### config.mk
export PLATFORM = asap7
export DESIGN_NAME = mem_access_unit_flat
export DESIGN_NICKNAME = d
export VERILOG_FILES = /design/src/rtl/mem_access_unit_if.sv /design/src/rtl/mem_access_unit.sv /design/src/flat_wrapper.sv
export SDC_FILE = /design/constraint.sdc
export NUM_CORES = 1
export LEC_CHECK = 0
export CAP_MARGIN = 20
export CORE_MARGIN = 1
export CORE_UTILIZATION = 65
export CORNER = BC
export CTS_BUF_LIST = BUFx8_ASAP7_75t_R BUFx16f_ASAP7_75t_R
export DETAILED_ROUTE_END_ITERATION = 7
export DONT_BUFFER_PORTS = 1
export GPL_ROUTABILITY_DRIVEN = 1
export GPL_TIMING_DRIVEN = 0
export PLACE_DENSITY = 0.84
export SLEW_MARGIN = 20
export SYNTH_ARGS = -nofsm -noshare
export SYNTH_HDL_FRONTEND = slang
export SYNTH_SLANG_ARGS = --single-unit
### constraint.sdc
# times in ps, capacitances in fF
create_clock -name clock -period 390 [get_ports clock]
set_input_delay 0 -clock clock [delete_from_list [all_inputs] [get_ports clock]]
set_output_delay 0 -clock clock [all_outputs]
set_load 3 [all_outputs]
### src/rtl/mem_access_unit_if.sv
// ---------------------------------------------------------------------------
//  mem_access_unit_if : CPU request/response and memory strobe bundle
//  Revision: 1.0 - initial release
// ---------------------------------------------------------------------------
`default_nettype none

interface mem_access_unit_if;
    logic        cpu_req;
    logic        cpu_we;
    logic [31:0] cpu_addr;
    logic [31:0] cpu_wdata;
    logic [1:0]  cpu_size;
    logic        cpu_signed;
    logic        cpu_ready;
    logic        cpu_done;
    logic [31:0] cpu_rdata;
    logic        cpu_err;
    logic [31:0] mem_addr;
    logic [31:0] mem_wdata;
    logic [1:0]  mem_size;
    logic        mem_we;
    logic        mem_re;
    logic [31:0] mem_rdata;

    // Environment side: issues CPU requests and returns memory read data.
    modport master (
        output cpu_req, cpu_we, cpu_addr, cpu_wdata, cpu_size, cpu_signed, mem_rdata,
        input  cpu_ready, cpu_done, cpu_rdata, cpu_err,
        input  mem_addr, mem_wdata, mem_size, mem_we, mem_re
    );

    // Unit side.
    modport slave (
        input  cpu_req, cpu_we, cpu_addr, cpu_wdata, cpu_size, cpu_signed, mem_rdata,
        output cpu_ready, cpu_done, cpu_rdata, cpu_err,
        output mem_addr, mem_wdata, mem_size, mem_we, mem_re
    );
endinterface

`default_nettype wire

### src/rtl/mem_access_unit.sv
// ---------------------------------------------------------------------------
//  mem_access_unit : load/store unit with lane extraction and byte splitting
//  Revision: 1.0 - initial release
// ---------------------------------------------------------------------------
`default_nettype none

module mem_access_unit #(
    parameter bit SPLIT_EN = 1'b1
) (
    input  logic             clock,
    input  logic             reset,
    mem_access_unit_if.slave bus
);

    localparam logic [1:0] IDLE   = 2'd0;
    localparam logic [1:0] ACCESS = 2'd1;
    localparam logic [1:0] SPLIT  = 2'd2;
    localparam logic [1:0] DONE   = 2'd3;

    logic [1:0]  r_state;
    logic        r_we;
    logic        r_signed;
    logic [1:0]  r_size;
    logic [31:0] r_wdata;
    logic [1:0]  r_cnt;
    logic [31:0] r_rdata;
    logic        r_err;
    logic [31:0] r_mem_addr;
    logic [31:0] r_mem_wdata;
    logic [1:0]  r_mem_size;
    logic        r_mem_we;
    logic        r_mem_re;

    logic        w_aligned;
    logic        w_illegal;
    logic [7:0]  w_byte;
    logic [15:0] w_half;
    logic [31:0] w_load_val;
    logic        w_split_last;
    logic [1:0]  w_cnt_next;
    logic [7:0]  w_wbyte_next;
    logic [31:0] w_asm;
    logic [31:0] w_asm_ext;

    assign w_aligned = (bus.cpu_size == 2'd0) ||
                       ((bus.cpu_size == 2'd1) && !bus.cpu_addr[0]) ||
                       ((bus.cpu_size == 2'd3) && (bus.cpu_addr[1:0] == 2'b00));
    assign w_illegal = (bus.cpu_size == 2'd2) || (!w_aligned && !SPLIT_EN);

    // Lane selection follows the address currently on the memory bus,
    // which equals the request address in ACCESS and addr+i in SPLIT.
    always_comb begin
        w_byte = 8'd0;
        case (r_mem_addr[1:0])
            2'd0:    w_byte = bus.mem_rdata[7:0];
            2'd1:    w_byte = bus.mem_rdata[15:8];
            2'd2:    w_byte = bus.mem_rdata[23:16];
            default: w_byte = bus.mem_rdata[31:24];
        endcase
    end

    assign w_half = r_mem_addr[1] ? bus.mem_rdata[31:16] : bus.mem_rdata[15:0];

    always_comb begin
        w_load_val = bus.mem_rdata;
        case (r_size)
            2'd0:    w_load_val = r_signed ? {{24{w_byte[7]}}, w_byte} : {24'd0, w_byte};
            2'd1:    w_load_val = r_signed ? {{16{w_half[15]}}, w_half} : {16'd0, w_half};
            default: w_load_val = bus.mem_rdata;
        endcase
    end

    assign w_split_last = (r_size == 2'd3) ? (r_cnt == 2'd3) : (r_cnt == 2'd1);
    assign w_cnt_next   = r_cnt + 2'd1;

    always_comb begin
        w_wbyte_next = 8'd0;
        case (w_cnt_next)
            2'd0:    w_wbyte_next = r_wdata[7:0];
            2'd1:    w_wbyte_next = r_wdata[15:8];
            2'd2:    w_wbyte_next = r_wdata[23:16];
            default: w_wbyte_next = r_wdata[31:24];
        endcase
    end

    // r_rdata is cleared at accept, so each split byte can simply be OR-ed in.
    assign w_asm     = r_rdata | ({24'd0, w_byte} << {r_cnt, 3'b000});
    assign w_asm_ext = (w_split_last && (r_size == 2'd1) && r_signed) ?
                       {{16{w_asm[15]}}, w_asm[15:0]} : w_asm;

    always_ff @(posedge clock or posedge reset) begin
        if (reset) begin
            r_state     <= IDLE;
            r_we        <= 1'b0;
            r_signed    <= 1'b0;
            r_size      <= 2'd0;
            r_wdata     <= 32'd0;
            r_cnt       <= 2'd0;
            r_rdata     <= 32'd0;
            r_err       <= 1'b0;
            r_mem_addr  <= 32'd0;
            r_mem_wdata <= 32'd0;
            r_mem_size  <= 2'd0;
            r_mem_we    <= 1'b0;
            r_mem_re    <= 1'b0;
        end else begin
            case (r_state)
                IDLE: begin
                    if (bus.cpu_req) begin
                        r_we     <= bus.cpu_we;
                        r_signed <= bus.cpu_signed;
                        r_size   <= bus.cpu_size;
                        r_wdata  <= bus.cpu_wdata;
                        r_cnt    <= 2'd0;
                        r_rdata  <= 32'd0;
                        if (w_illegal) begin
                            r_err   <= 1'b1;
                            r_state <= DONE;
                        end else begin
                            r_err      <= 1'b0;
                            r_mem_addr <= bus.cpu_addr;
                            r_mem_we   <= bus.cpu_we;
                            r_mem_re   <= !bus.cpu_we;
                            if (w_aligned) begin
                                r_state     <= ACCESS;
                                r_mem_size  <= bus.cpu_size;
                                r_mem_wdata <= bus.cpu_wdata;
                            end else begin
                                r_state     <= SPLIT;
                                r_mem_size  <= 2'd0;
                                r_mem_wdata <= {24'd0, bus.cpu_wdata[7:0]};
                            end
                        end
                    end
                end
                ACCESS: begin
                    if (!r_we) begin
                        r_rdata <= w_load_val;
                    end
                    r_mem_we <= 1'b0;
                    r_mem_re <= 1'b0;
                    r_state  <= DONE;
                end
                SPLIT: begin
                    if (!r_we) begin
                        r_rdata <= w_asm_ext;
                    end
                    if (w_split_last) begin
                        r_mem_we <= 1'b0;
                        r_mem_re <= 1'b0;
                        r_state  <= DONE;
                    end else begin
                        r_cnt       <= w_cnt_next;
                        r_mem_addr  <= r_mem_addr + 32'd1;
                        r_mem_wdata <= {24'd0, w_wbyte_next};
                    end
                end
                DONE: begin
                    r_state <= IDLE;
                end
                default: begin
                    r_state <= IDLE;
                end
            endcase
        end
    end

    assign bus.cpu_ready = (r_state == IDLE);
    assign bus.cpu_done  = (r_state == DONE);
    assign bus.cpu_rdata = r_rdata;
    assign bus.cpu_err   = r_err;
    assign bus.mem_addr  = r_mem_addr;
    assign bus.mem_wdata = r_mem_wdata;
    assign bus.mem_size  = r_mem_size;
    assign bus.mem_we    = r_mem_we;
    assign bus.mem_re    = r_mem_re;

endmodule

`default_nettype wire

### src/flat_wrapper.sv
// flat-port wrapper written by rule: the top's interface ports become plain ports
module mem_access_unit_flat 
#(
    parameter bit SPLIT_EN = 1'b1
)
  (clock, reset, bus_cpu_req, bus_cpu_we, bus_cpu_addr, bus_cpu_wdata, bus_cpu_size, bus_cpu_signed, bus_mem_rdata, bus_cpu_ready, bus_cpu_done, bus_cpu_rdata, bus_cpu_err, bus_mem_addr, bus_mem_wdata, bus_mem_size, bus_mem_we, bus_mem_re);
  mem_access_unit_if bus_i ();
  input  logic clock;
  input  logic reset;
  input wire logic [$bits(bus_i.cpu_req)-1:0] bus_cpu_req;
  input wire logic [$bits(bus_i.cpu_we)-1:0] bus_cpu_we;
  input wire logic [$bits(bus_i.cpu_addr)-1:0] bus_cpu_addr;
  input wire logic [$bits(bus_i.cpu_wdata)-1:0] bus_cpu_wdata;
  input wire logic [$bits(bus_i.cpu_size)-1:0] bus_cpu_size;
  input wire logic [$bits(bus_i.cpu_signed)-1:0] bus_cpu_signed;
  input wire logic [$bits(bus_i.mem_rdata)-1:0] bus_mem_rdata;
  output wire logic [$bits(bus_i.cpu_ready)-1:0] bus_cpu_ready;
  output wire logic [$bits(bus_i.cpu_done)-1:0] bus_cpu_done;
  output wire logic [$bits(bus_i.cpu_rdata)-1:0] bus_cpu_rdata;
  output wire logic [$bits(bus_i.cpu_err)-1:0] bus_cpu_err;
  output wire logic [$bits(bus_i.mem_addr)-1:0] bus_mem_addr;
  output wire logic [$bits(bus_i.mem_wdata)-1:0] bus_mem_wdata;
  output wire logic [$bits(bus_i.mem_size)-1:0] bus_mem_size;
  output wire logic [$bits(bus_i.mem_we)-1:0] bus_mem_we;
  output wire logic [$bits(bus_i.mem_re)-1:0] bus_mem_re;
  assign bus_i.cpu_req = bus_cpu_req;
  assign bus_i.cpu_we = bus_cpu_we;
  assign bus_i.cpu_addr = bus_cpu_addr;
  assign bus_i.cpu_wdata = bus_cpu_wdata;
  assign bus_i.cpu_size = bus_cpu_size;
  assign bus_i.cpu_signed = bus_cpu_signed;
  assign bus_i.mem_rdata = bus_mem_rdata;
  assign bus_cpu_ready = bus_i.cpu_ready;
  assign bus_cpu_done = bus_i.cpu_done;
  assign bus_cpu_rdata = bus_i.cpu_rdata;
  assign bus_cpu_err = bus_i.cpu_err;
  assign bus_mem_addr = bus_i.mem_addr;
  assign bus_mem_wdata = bus_i.mem_wdata;
  assign bus_mem_size = bus_i.mem_size;
  assign bus_mem_we = bus_i.mem_we;
  assign bus_mem_re = bus_i.mem_re;
  mem_access_unit #(.SPLIT_EN(SPLIT_EN)) u_core (.clock(clock), .reset(reset), .bus(bus_i));
endmodule
==> flow_summary.toml, run 1 <==
[run_status]
status = "complete, no violations"

[sta]
drv_slew = 0
tightest_slew_ps = 114
rsz0062_at_grt = "false"
whs_ps = 2.19
hold_viol = 0
max_freq_mhz = 3240
slew_headroom = 0.644
setup_tns_ps = 0
setup_viol = 0
finalCritPeriodShare = 0.792
period_minus_slack_ps = 309
fin_skew_ps = 5.10

[clock_network]
cts_tree = "built"
htreeDepth = 4
postCtsSetupBuffers = 0
clock_path_buffers = 2
clock_sinks = 141
clk_latency_ps = 61
clk_pin_slew_ps = 12
cts_buffers = 17
root_buffer = "BUFx8"

[drt]
via_per_inst = 8.98
drc = 0
wl_m4_um = 1280
drt-wirelength-per-cell_um = 3.27
dr_wl_m3_um = 2660
wl_m2_um = 1170
ant_nets = 0
dr.pass1.iters = 5
dr_total_vias = 15700
drt_wl_total_um = 5690
drt_iter0_markers = 656

[cells_and_area]
syn_to_final_growth_pct = 42.9
diodes = 0
fin_util = 0.948
final_cell_mix = "BUFx2, INVx1, DFFASRHQNx1, TIEHIx1, AO21x1"
final_common_cell = "BUFx2"
drive_gt1_frac = 0.471
num-fill-cells = 330
fin_nets = 1731

[synthesis]
synth_async_sr_flop_share = 1.00
yosys.cell_types.count = 32
synthTopCellsByArea = "DFFASRHQNx1, AO21x1, OA21x2"
synth_seq_cells = 141
yosysWarnings = 1
synth_flop_cell = "DFFASRHQNx1"
ys_seq_area_frac = 0.418
post-synth-top-area-cell = "DFFASRHQNx1"
avgSynthCellArea_um2 = 0.131
synth.top_cell.area_share = 0.418
syn_inst = 974
syn-cell-area_um2 = 128

[global_routing]
grt_max_degree = 45
grt_pass1_wl_um = 6300
grt_pass1_vias = 11200
grt_overflow = 0
track_usage = 0.195

[power]
pwr-share-comb = 0.612
p_switching_mw = 2.14
switching_share = 0.455
p_leak_nw = 95.5
pwr-share-seq = 0.227
ir_worst_vdd_v = 0.00852
cellPowerDensity_nw_per_um2 = 25700
clockPowerShare = 0.161
p_int_mw = 2.56

[setup_path]
timing.rr.end = "u_core.bus.mem_addr[24]"
max_stage_delay_ps = 38
critPathArrivalTime_ps = 355
r2r-start = "u_core.r_size[1]"
cpMostUsedCell = "BUFx2"
crit_slowest_cell = "DFFASRHQNx1"
timing.critical_path.from = "u_core.r_size[1]"
start_kind = "flop"
cp-end-kind = "flop"
path_max_fanout = 10
crit_type = "reg -> reg"
rrSetupSlack_ps = 81
rr_worst_depth = 9
required_ps = 436
worstPathCellList = "BUFx2, OR3x1, AO21x1, AO21x1, NAND2x1, BUFx2, BUFx2, OA21x2, BUFx2"
timing.critical_path.to = "u_core.bus.mem_addr[24]"

[worst_hold_path]
holdCritStartpoint = "bus_mem_rdata[4]"
hold_path_class = "in -> reg"

[placement]
gp_congestion = 0.626
dp_hpwl_um = 2510
portBuffers = 0

[die]
core_area_um2 = 193
start_util = 0.664
fp.dieW_um = 16.0
die_area_um2 = 257
io_pins = 206
die_y_um = 16.0
rows = 51

[run]
drv_cap = 0
power by group through the flow:
stage	combinational, mW	sequential, mW	clock (mW)
floorplan	1.88	1.01	0
global placement	2.10	1.04	0
detailed placement	2.12	1.04	0
CTS	2.41	1.03	0.731
global route	2.88	1.07	0.763
finish	2.87	1.07	0.755
per-stage QoR:
stage | std cells | setup WS [ps] | area (µm²) | power [mW]
floorplan | 1114 | 127 | 134 | 2.90
global placement | 1216 | 57.2 | 137 | 3.14
detailed placement | 1219 | 121 | 138 | 3.16
CTS | 1504 | 106 | 165 | 4.17
global route | 1743 | 76.4 | 183 | 4.72
finish | 1743 | 81.3 | 183 | 4.69
layer usage:
layer / GRT usage / part of all wire / vias up
M1: - / - / 4569
M2: 0.394 / 0.21 / 7326
M3: 0.408 / 0.47 / 3018
M4: 0.0744 / 0.22 / 715
M5: 0.0785 / 0.097 / 25
M6: 0 / 0.0023 / 6
M7: 0.00265 / 0.0018 / -
cell usage after synthesis, types with 26 or more instances:
library cell,count
AND3x1,41
AO21x1,104
AO22x1,28
BUFx2,67
DFFASRHQNx1,141
INVx1,157
NAND2x1,81
OA211x2,49
OA21x2,76
OR3x1,36
OR4x1,26
flip-flops by register name, indices dropped and copies added, names as in the netlist:
name / count
u_core.bus.cpu_err: 1
u_core.bus.cpu_rdata: 32
u_core.bus.mem_addr: 32
u_core.bus.mem_re: 1
u_core.bus.mem_size: 2
u_core.bus.mem_wdata: 32
u_core.bus.mem_we: 1
u_core.r_cnt: 2
u_core.r_signed: 1
u_core.r_size: 2
u_core.r_state: 2
u_core.r_wdata: 32
u_core.r_we: 1
worst min path at each step:
| stage | endpoint | cells after the start |
|---|---|---|
| floorplan | u_core.bus.mem_re | 1 |
| global placement | u_core.bus.mem_re | 1 |
| detailed placement | u_core.bus.mem_re | 1 |
| CTS | u_core.bus.cpu_rdata[24] | 3 |
| global route | u_core.bus.mem_wdata[2] | 5 |
| finish | u_core.bus.cpu_rdata[4] | 5 |
critical path, delay by kind of cell (launching register included):
family                 cells  cell delay (ps)
buffers and inverters      4              110
DFF                        1               38
AOI/OAI and AO/OA          3               77
and+or+nand+nor            2               61
final cells by class:
class	count	area (µm²)	share of cell area
plain buffers	71	5.35	0.0293
clock buffers	17	5.31	0.0291
clock inverters	15	3.53	0.0193
inverters	157	6.90	0.0378
multi-input cells	604	62.1	0.340
flip-flops and latches	141	53.5	0.293
well taps	102	2.97	0.0163
tie cells	141	6.17	0.0338
repair buffers	495	36.8	0.202
cells by family after synthesis:
family,count (synthesis),share of synthesized area
other cells,1,0.000342
flops,141,0.418
compound gates,355,0.309
buf+inv,228,0.0956
simple gates,249,0.176
repair_timing:
action	CTS	global route
hold buffers	253	239
endpoints found under the hold margin	211	108
resized for setup	0	0
Power figures use the tool's default switching activity.
==> run 2, diff against run 1 <==
--- a/config.mk
+++ b/config.mk
@@ -7,14 +7,14 @@
 export LEC_CHECK = 0
 export CAP_MARGIN = 20
 export CORE_MARGIN = 1
-export CORE_UTILIZATION = 65
+export CORE_UTILIZATION = 58
 export CORNER = BC
 export CTS_BUF_LIST = BUFx8_ASAP7_75t_R BUFx16f_ASAP7_75t_R
 export DETAILED_ROUTE_END_ITERATION = 7
 export DONT_BUFFER_PORTS = 1
 export GPL_ROUTABILITY_DRIVEN = 1
 export GPL_TIMING_DRIVEN = 0
-export PLACE_DENSITY = 0.84
+export PLACE_DENSITY = 0.79
 export SLEW_MARGIN = 20
 export SYNTH_ARGS = -nofsm -noshare
 export SYNTH_HDL_FRONTEND = slang
==> constraint.sdc (replaced) <==
# times in ps, capacitances in fF
create_clock -name clock -period 260 [get_ports clock]
set_input_delay 0 -clock clock [delete_from_list [all_inputs] [get_ports clock]]
set_output_delay 0 -clock clock [all_outputs]
set_load 3 [all_outputs]
==> run 2 against run 1 <==
Compared with the run above:
- the flow now finishes with violations (negative hold slack)
- sequential power increased by 46%
- core utilization decreased by 9.1 points
- combinational power increased by 39%
- critical path depth unchanged
- fmax rose by 19%
- hold slack lost 3.2 ps
- first-iteration DRC count is 46% lower
- clock power grew 54%
- via count down 14%
- critical path type unchanged
- largest power group unchanged
==> flow_summary.toml, run 2 (synthesis gave the netlist of run 1 again) <==
[run_status]
status = "finished with violations"
violations = "negative hold slack"

[clock_network]
root_buffer = "BUFx8"
clock_path_buffers = 2
htreeDepth = 4
clk_latency_ps = 64
cts_buffers = 17
clk_pin_slew_ps = 16
cts_tree = "built"
clock_sinks = 141

[global_routing]
grt_pass1_vias = 10600
grt_overflow = 0
grt_max_degree = 52
grt_pass1_wl_um = 5720
track_usage = 0.160

[sta]
period_minus_slack_ps = 260
drv_slew = 0
setup_viol = 0
slew_headroom = 0.450
tightest_slew_ps = 176
fin_skew_ps = 7.10
finalCritPeriodShare = 1.00
max_freq_mhz = 3850
whs_ps = -0.987
hold_viol = 1

[worst_hold_path]
hold_path_class = "in -> reg"

[drt]
drt-wirelength-per-cell_um = 2.53
dr_total_vias = 13500
wl_m2_um = 1160
drt_wl_total_um = 4450
dr_wl_m3_um = 2280
dr.pass1.iters = 4
wl_m4_um = 778
top_layer_used = "M6"
ant_nets = 0
drt_iter0_markers = 356
drc = 0
via_per_inst = 7.65

[setup_path]
worstPathCellList = "BUFx6f, OR5x1, BUFx3, OR3x1, BUFx6f, OR5x1, NOR2x1, AO32x1, AO21x2"
cp-end-kind = "flop"
timing.critical_path.from = "u_core.bus.mem_addr[1]"
required_ps = 305
start_kind = "flop"
rrSetupSlack_ps = 0.04
path_max_fanout = 9
critPathArrivalTime_ps = 305
crit_type = "reg -> reg"
r2r-start = "u_core.bus.mem_addr[1]"
timing.critical_path.to = "u_core.bus.mem_addr[26]"
rr_worst_depth = 9
timing.rr.end = "u_core.bus.mem_addr[26]"
max_stage_delay_ps = 43
crit_slowest_cell = "OR5x1"

[die]
rows = 54
die_area_um2 = 284
core_area_um2 = 216
fp.dieW_um = 16.8
io_pins = 206
die_y_um = 16.8
start_util = 0.592

[power]
finalPower_mw = 6.70
ir_worst_vdd_v = 0.0157
p_leak_nw = 96.8
cellPowerDensity_nw_per_um2 = 36200

[cells_and_area]
fin_util = 0.857
final_common_cell = "BUFx2"
syn_to_final_growth_pct = 44.7
diodes = 0
drive_gt1_frac = 0.479
num-fill-cells = 749
fin_nets = 1744
final_cell_mix = "BUFx2, INVx1, DFFASRHQNx1, TIEHIx1, AO21x1"

[placement]
portBuffers = 0
gp_congestion = 0.606
dp_hpwl_um = 2540

[run]
drv_cap = 0
[run 2: cell types whose count changed in the layout (fill, tap and decap cells not counted), sizes merged]
| cell | change |
|---|---|
| CKINVDC | +4 |
| INV | -4 |
| BUF | +13 |
[run 2: stage by stage]
step	setup slack (ps)	area, µm²	TNS (ps)	std cells
finish	0.0395	185	0	1762
global route	-2.84	185	-11.2	1762
CTS	2.92	166	0	1509
detailed placement	-3.76	138	-6.37	1224
global placement	-1.99	137	-2.85	1222
floorplan	17.9	134	0	1114
[run 2: final cells by class]
class / instances / area [µm²] / share of cell area
Buffer: 71 / 5.38 / 0.0291
Clock buffer: 17 / 5.31 / 0.0287
Clock inverter: 15 / 4.55 / 0.0246
Inverter: 157 / 6.93 / 0.0374
Multi-Input combinational cell: 604 / 62.4 / 0.337
Sequential cell: 141 / 53.5 / 0.289
Tap cell: 108 / 3.15 / 0.0170
Tie cell: 141 / 6.17 / 0.0333
Timing Repair Buffer: 508 / 37.6 / 0.203
[run 2: worst max-delay path: cells and delay by family, from the launching register on]
kind	cells	cell delay, ps
AO/OA/AOI/OAI	2	37
flip-flops	1	42
AND/OR/NAND/NOR	4	111
buffers and inverters	3	52
[run 2: routing by layer]
layer	vias to the layer above	GRT usage
M1	4595	-
M5	4	0.0560
M6	0	0
M2	6857	0.340
M3	1776	0.330
M4	246	0.0611
M7	-	0
[run 2: worst min path at each step]
stage	start	end	slack, ps	cells past startpoint
after global routing	bus_cpu_wdata[2]	u_core.bus.mem_wdata[2]	0.2	5
after floorplan	bus_cpu_we	u_core.bus.mem_re	-6	1
after CTS	bus_cpu_addr[22]	u_core.bus.mem_addr[22]	-46	3
after global placement	bus_cpu_we	u_core.bus.mem_re	-5	1
after detailed placement	bus_cpu_we	u_core.bus.mem_re	-5	1
final	bus_cpu_wdata[15]	u_core.r_wdata[15]	-1	6
[run 2: report_power, final]
| part | total [mW] | leakage [nW] | switching, mW | internal, mW |
|---|---|---|---|---|
| sequential | 1.56 | 16.1 | 0.283 | 1.28 |
| clock | 1.16 | 7.16 | 0.505 | 0.652 |
| combinational | 3.99 | 73.6 | 2.17 | 1.82 |
| total | 6.70 | 96.8 | 2.95 | 3.75 |
[run 2: what timing repair did]
item,CTS,global route
endpoints found under the setup margin,17,54
hold buffers,253,246
gates resized for setup,3,6
setup buffers,0,7
hold endpoints to repair,280,114
pin swaps,0,3
